===== config.mk =====
export PLATFORM = ihp-sg13g2
export DESIGN_NAME = dma_rd_split
export DESIGN_NICKNAME = d
export VERILOG_FILES = /design/src/rtl/dma_rd_split.sv
export SDC_FILE = /design/constraint.sdc
export NUM_CORES = 1
export LEC_CHECK = 0
export ABC_AREA = 1
export BUFFER_PORTS_ARGS = -buffer_cell sg13g2_buf_4
export CORE_MARGIN = 20
export CORE_UTILIZATION = 40
export CTS_CLUSTER_DIAMETER = 120
export DETAILED_ROUTE_END_ITERATION = 8
export GPL_ROUTABILITY_DRIVEN = 0
export SETUP_SLACK_MARGIN = 0.15
export SLEW_MARGIN = 20
export SYNTH_ARGS = -nofsm -noshare
export SYNTH_HDL_FRONTEND = slang
export SYNTH_SLANG_ARGS = --single-unit
export TNS_END_PERCENT = 5

===== constraint.sdc =====
create_clock -name clk -period 3.75 [get_ports clk]
set_clock_uncertainty 0.2 [all_clocks]
set_input_delay 0.5625 -clock clk [delete_from_list [all_inputs] [get_ports clk]]
set_output_delay 0.5625 -clock clk [all_outputs]
set_load 0.01 [all_outputs]

===== src/rtl/dma_rd_split.sv =====
// dma_rd_split: breaks one large read request into dma_rd commands that never
// exceed MAX_BURST words and never cross a BOUNDARY-byte address boundary.
module dma_rd_split #(
  parameter int AXI_ADDR_WIDTH   = 32,
  parameter int AXI_DATA_WIDTH   = 32,
  parameter int CONFIG_LEN_WIDTH = 9,
  parameter int XFER_LEN_WIDTH   = 20,
  parameter int MAX_BURST        = 256,
  parameter int BOUNDARY         = 4096
) (
  input  logic                        clk,
  input  logic                        rst_n,
  input  logic                        req_valid,
  output logic                        req_ready,
  input  logic [AXI_ADDR_WIDTH-1:0]   req_addr,
  input  logic [XFER_LEN_WIDTH-1:0]   req_len,
  output logic                        config_valid,
  input  logic                        config_ready,
  output logic [AXI_ADDR_WIDTH-1:0]   config_addr,
  output logic [CONFIG_LEN_WIDTH-1:0] config_len,
  input  logic                        config_empty,
  output logic                        busy,
  output logic                        done,
  output logic [XFER_LEN_WIDTH-1:0]   cmd_count
);

  localparam int BPW     = AXI_DATA_WIDTH / 8;
  localparam int BPW_LOG = $clog2(BPW);
  localparam int CW      = (AXI_ADDR_WIDTH + 1 > XFER_LEN_WIDTH) ? AXI_ADDR_WIDTH + 1 : XFER_LEN_WIDTH;

  typedef enum logic [1:0] {IDLE, ISSUE, DRAIN, FINISH} state_t;

  state_t                    state;
  logic [AXI_ADDR_WIDTH-1:0] cur_addr;
  logic [XFER_LEN_WIDTH-1:0] remaining;
  logic                      drain_guard;

  logic [AXI_ADDR_WIDTH-1:0] bnd_off;
  logic [CW-1:0]             room;
  logic [CW-1:0]             chunk_w;
  logic [XFER_LEN_WIDTH-1:0] chunk;
  logic                      push;
  logic                      last_cmd;

  // Chunk is the smallest of what is left, the burst cap and the room up to the next boundary.
  always_comb begin
    bnd_off = cur_addr & AXI_ADDR_WIDTH'(BOUNDARY - 1);
    room    = (CW'(BOUNDARY) - CW'(bnd_off)) >> BPW_LOG;
    chunk_w = CW'(remaining);
    if (chunk_w > CW'(MAX_BURST))
      chunk_w = CW'(MAX_BURST);
    if (chunk_w > room)
      chunk_w = room;
    chunk = XFER_LEN_WIDTH'(chunk_w);
  end

  // dma_rd pushes unconditionally on config_valid, so it is gated by config_ready.
  assign push         = (state == ISSUE) && config_ready;
  assign last_cmd     = (remaining == chunk);
  assign config_valid = push;
  assign config_addr  = cur_addr;
  assign config_len   = CONFIG_LEN_WIDTH'(chunk);
  assign req_ready    = (state == IDLE);
  assign busy         = (state != IDLE);
  assign done         = (state == FINISH);

  always_ff @(posedge clk or negedge rst_n) begin
    if (!rst_n) begin
      state       <= IDLE;
      cur_addr    <= '0;
      remaining   <= '0;
      cmd_count   <= '0;
      drain_guard <= 1'b0;
    end else begin
      case (state)
        IDLE: begin
          if (req_valid) begin
            cur_addr  <= req_addr & ~AXI_ADDR_WIDTH'(BPW - 1);
            remaining <= req_len;
            cmd_count <= '0;
            state     <= (req_len == '0) ? FINISH : ISSUE;
          end
        end
        ISSUE: begin
          if (push) begin
            cur_addr  <= cur_addr + (AXI_ADDR_WIDTH'(chunk) << BPW_LOG);
            remaining <= remaining - chunk;
            cmd_count <= cmd_count + XFER_LEN_WIDTH'(1);
            if (last_cmd) begin
              state       <= DRAIN;
              drain_guard <= 1'b1;
            end
          end
        end
        // The guard cycle lets the last push become visible in config_empty before it is trusted.
        DRAIN: begin
          if (drain_guard)
            drain_guard <= 1'b0;
          else if (config_empty)
            state <= FINISH;
        end
        FINISH: state <= IDLE;
        default: state <= IDLE;
      endcase
    end
  end

endmodule


# Word level (Yosys, flattened, before mapping)
# Cells that the tools add are included.
[classes]
eq_ne = 9
muxes = 21
order_cmp = 2
addsub = 4
reduce_logical = 9
[ops]
columns = ["operator", "count"]
rows = [
  ["two-way mux 20 bit", 6],
  ["one-hot mux 20 bit (2 select lines)", 2],
  ["two-way mux 32 bit", 2],
  ["one-hot mux 32 bit (2 select lines)", 1],
  ["adder 32 x 22 -> 32 bit", 1],
  ["greater-than comparator 20 x 31 -> 1 bit", 1],
  ["adder 20 x 1 -> 20 bit (second input constant)", 1],
  ["equality test 20 bit", 1],
  ["greater-than comparator 20 x 9 -> 1 bit (second input constant)", 1],
  ["logical NOT 20 bit", 1],
  ["subtractor 20 bit", 1],
  ["subtractor 13 x 12 -> 14 bit (first input constant)", 1],
  ["two-way mux 2 bit", 6],
  ["inequality test 2 bit (second input constant)", 5],
  ["one-hot mux 2 bit (4 select lines)", 1],
  ["AND reduction 3 bit", 2],
  ["nonzero test 2 bit", 3],
  ["AND reduction 5 bit", 1],
  ["equality test 2 bit (second input constant)", 2],
  ["equality test 2 x 1 -> 1 bit (second input constant)", 1],
  ["logical NOT 2 bit", 1],
  ["two-way mux 1 bit", 2],
  ["one-hot mux 1 bit (2 select lines)", 1],
  ["logical AND 1 bit", 1],
]
[totals]
elab_cells = 50
output_inout_bits = 65
register_bits = 75

# Depth between registers and ports, before layout
[logic_depth]
ltp_word = 8
depth_mapped = 36
mapped_depth_nobuf = 34

# Least setup slack after synthesis
# OpenSTA, ideal clock, no wires.
[synth_path]
kind = "flip-flop to flip-flop"
startpoint = "reg remaining[14]"
endpoint = "reg cur_addr[11], in the netlist config_addr[11]"
stages_incl_launch_ff = 35
path_buffers = 1
arrival_time_ps = 2554
t_required_ps = 3431
setup_slack_ps = 878
cell_sequence = "dfrbpq_1 -> nor2_2 -> nand2_1 -> nor2_2 -> nand2_2 -> nor2_2 -> nand3_1 -> nand2_1 -> nor2b_1 -> nand2_2 -> nand2_1 -> nand3_1 -> nand2_1 -> nand2_2 -> nand2_2 -> nand2_2 -> buf_8 -> inv_2 -> o21ai_1 -> nand2_2 -> nor2_1 -> nor2_1 -> inv_1 -> a21oi_1 -> o21ai_1 -> nand2_1 -> nand3_1 -> nand2_2 -> o21ai_1 -> nand2_1 -> nand2_1 -> nand2_1 -> nand2_1 -> nand2_1 -> nand2_1"
[synth_via]
elab_chain_len = 7
[synth_rtl]
columns = ["element", "line", "rtl"]
rows = [
  ["from (decl)", "35", "logic [XFER_LEN_WIDTH-1:0] remaining;"],
  ["from (signal assigned)", "79", "remaining <= req_len;"],
  ["from (signal assigned)", "87", "remaining <= remaining - chunk;"],
  ["greater-than comparator 20 x 9 -> 1 bit", "50", "if (chunk_w > CW'(MAX_BURST))"],
  ["two-way mux 20 bit *", "50", ""],
  ["greater-than comparator 20 x 31 -> 1 bit", "52", "if (chunk_w > room)"],
  ["two-way mux 20 bit *", "52", ""],
  ["via config_len[0]", "20", "output logic [CONFIG_LEN_WIDTH-1:0] config_len,"],
  ["adder 32 x 22 -> 32 bit *", "86", "cur_addr <= cur_addr + (AXI_ADDR_WIDTH'(chunk) << BPW_LOG);"],
  ["two-way mux 32 bit *", "85", "if (push) begin"],
  ["one-hot mux 32 bit (2 select lines) *", "75", "case (state)"],
  ["to (signal assigned)", "78", "cur_addr <= req_addr & ~AXI_ADDR_WIDTH'(BPW - 1);"],
  ["to (signal assigned)", "86", ""],
  ["to (decl)", "34", "logic [AXI_ADDR_WIDTH-1:0] cur_addr;"],
]
# The timed path passes the listed nets; every way through them passes the cells marked *. The select of a mux whose other input is x is not followed.
# A chain may end at the register's enable or synchronous reset.

# Worst setup path in the final report
[layout_path]
startpoint = "reg remaining[15]"
endpoint = "reg remaining[12]"
[layout_via]
elab_chain_len = 7
[layout_rtl]
columns = ["element", "line"]
rows = [
  ["greater-than comparator 20 x 9 -> 1 bit", "50"],
  ["two-way mux 20 bit *", "50"],
  ["greater-than comparator 20 x 31 -> 1 bit", "52"],
  ["two-way mux 20 bit *", "52"],
  ["subtractor 20 bit *", "87"],
  ["two-way mux 20 bit *", "85"],
  ["one-hot mux 20 bit (2 select lines) *", "75"],
]
# Mark *: on every way between the ends. The rest lies on a longest branch, timed or not. The select of a mux whose other input is x is not followed.

==> metrics.txt <==
Synth Register Bits=73; Worst Max-Slew Pin Slew=412 ps; Peak VDD IR=6780 uV; first-pass GRT wire length=33.7 mm; WL Metal3=9.82 mm; Routed WL=21.2 mm; Sink Count=73; FF+latch area=3580 sq um; HPWL Detailed=17.2 mm; worst skew pair latency=300 ps; IO Port Bufs=117; tap cell count=0; max-cap viol count=0; vias in the first global route=5,298; Antenna Nets Post-Route=0; Starting Density=41.3%; max-fanout violation count=1; final setup margin=466 ps; largest net degree at the start of global routing=17; Final Setup Violations=0; Post-Route Utilization=53.4%; Hold Vio Cnt, Final=0; Max H-tree Level=4; num ports=122; Startpoint Class=flip-flop; worst r2r src=remaining[15]; commonest non-fill, non-tap cell in the layout=buf_4; Overall Global Routing Usage=7.88%; worst-path maximum fanout=8; pre-CTS setup slack=227 ps; full die area=36,800 sq um; CP Class=flip-flop to flip-flop; initial antenna violation count=0; Leakage Power=0.729 uW; cells on worst reg2reg path=35; Max Slew Vio Count=0; cells after synthesis=726; Hold Buf Count CTS=0; grt ovf=0; WL/cell=23.6 microns; synthesis warning total=1; fin crit period=3280 ps; detailed-route DRC error count=0; Final Cycle Share=87.6%; Hold EP=remaining[19]; failing checks=fanout limit; hold path startpoint=remaining[19]; crit-path leading delay family=simple AND/OR/NAND/NOR gates; DRT iter0 DRCs=204; average cell area after synthesis=12.7 sq um; Top cell by count, worst path=nand2_2; max frequency=304 MHz; Metal2 WL=11.0 mm; pwr dens=378 nW/um^2; sequential area share after synthesis=38.8%; DRT Pass-1 Iters=4; Die H=192 microns; Final nets=950; Register-to-Register Setup Slack=470 ps; CTS Buffer Depth=2; share of cells above drive strength 1=21.2%; hold-critical path depth=2; Root Buffer=buf_8; # diodes=0; most frequent cells in the layout=buf_4 (120), inv_1 (107), nand2_1 (106); TritonCTS buffer count=17; Syn Std Cell Area=9220 sq um; peak per-stage delay on the critical path=200 ps; area of the multi-input gates=4830 sq um; Layout area overhead=29.6%; CP Capture Type=flip-flop; relative slew slack=83.6%; Worst-path clk slew=30 ps; unrepaired setup endpoints after global routing=no; total power=4520 uW; setup TNS=0 ps; Cell Rows=39; slowest CP cell=dfrbpq_1; Hold WC Path Type=flip-flop to flip-flop; routed length on Metal4=359 microns; worst r2r dst=remaining[12]; fillers=1,302; WP data arrival=3250 ps; vias post-DR=5,188; die span in x=192 microns; CP Data Required Time=3720 ps; CTS tree=built; core area=22,400 sq um; vias per inst=5.78; status=finished with violations; Synth cell types=31; CP bufs+invs=5
[worst reg2reg max path: cells and delay by family, from the launching register on]
family                 cells  stage delay [ps]
AOI/OAI and AO/OA          3              190
and+or+nand+nor           27             2080
DFF                        1              200
buffers and inverters      5              500
[how the worst max path moves through the flow]
| stage | start | endpoint | slack, ps | depth (start not counted) |
|---|---|---|---|---|
| floorplan | remaining[14] | config_addr[11] | 880 | 34 |
| global route | remaining[15] | remaining[12] | 90 | 35 |
| CTS | remaining[14] | config_addr[11] | 190 | 35 |
| global placement | remaining[14] | config_addr[11] | 330 | 35 |
| detailed placement | remaining[14] | config_addr[11] | 230 | 35 |
| finish | remaining[15] | remaining[12] | 470 | 35 |
[layer usage]
layer   GRT usage [%]  up-vias  share of wire [%]
Metal3           13.0       68                 46
Metal2           19.2     2362                 52
Metal4              0        0                1.7
Metal1              -     2758                  -
Metal5              0        -                  0
[synthesized netlist by cell type]
cell type / instances / area (sq um)
nand2_1: 106 / 769
nand3_1: 33 / 299
buf_2: 3 / 27.2
and2_1: 2 / 18.1
and3_1: 4 / 50.8
a22oi_1: 39 / 423
nor3_2: 2 / 32.7
nor3_1: 18 / 163
inv_1: 100 / 544
xnor2_1: 28 / 406
tielo: 1 / 7.26
a221oi_1: 1 / 14.5
nor2_2: 11 / 120
nand4_1: 7 / 76.2
inv_4: 1 / 10.9
a21o_1: 3 / 38.1
a21oi_2: 5 / 72.6
inv_2: 4 / 29.0
nand2_2: 26 / 283
a21oi_1: 36 / 327
buf_8: 1 / 23.6
nand2b_1: 17 / 154
buf_4: 1 / 14.5
nor2b_1: 13 / 118
nor4_1: 8 / 87.1
nor2_1: 83 / 602
buf_1: 23 / 167
xor2_1: 10 / 145
nand3b_1: 4 / 50.8
o21ai_1: 63 / 572
dfrbpq_1: 73 / 3580
[cell type report]
type / count / share of cell area (%)
clock buffers: 17 / 6.27
multi-input cells: 519 / 40.4
tie cells: 2 / 0.121
repair buffers: 175 / 18.1
flip-flops and latches: 73 / 29.9
clock inverters: 7 / 0.319
inverters: 105 / 4.89
[repair_timing]
action,4_1_cts,5_1_grt
endpoints found under the setup margin,0,20
setup buffers,0,14
hold endpoints to repair,0,0
gates resized for setup,0,6
[stage by stage]
| step | cell area (sq um) | hold WS [ps] | std cells |
|---|---|---|---|
| 6_report | 12000 | 94.1 | 898 |
| 5_1_grt | 12000 | 106 | 898 |
| 4_1_cts | 11800 | 94.4 | 884 |
| 3_5_place_dp | 11000 | 84.6 | 860 |
| 3_3_place_gp | 11000 | 80.5 | 860 |
| 2_1_floorplan | 9230 | 67.8 | 727 |
[state kept, by name, summed over array words and instances (netlist names)]
name         cells
drain_guard      1
remaining       20
state            2
cmd_count       20
config_addr     30
[cells by family after synthesis]
kind of cell | synth area share, %
buf+inv | 8.85
simple gates | 30.6
flops | 38.8
xor+xnor | 5.98
other cells | 0.0787
compound gates | 15.7
[where the power goes]
part	switching, uW	internal (uW)	total [uW]
Sequential	233	1500	1730
Clock	278	643	923
Combinational	1040	822	1870
Total	1550	2970	4520
Note: power is estimated with default switching activity, not from simulation.
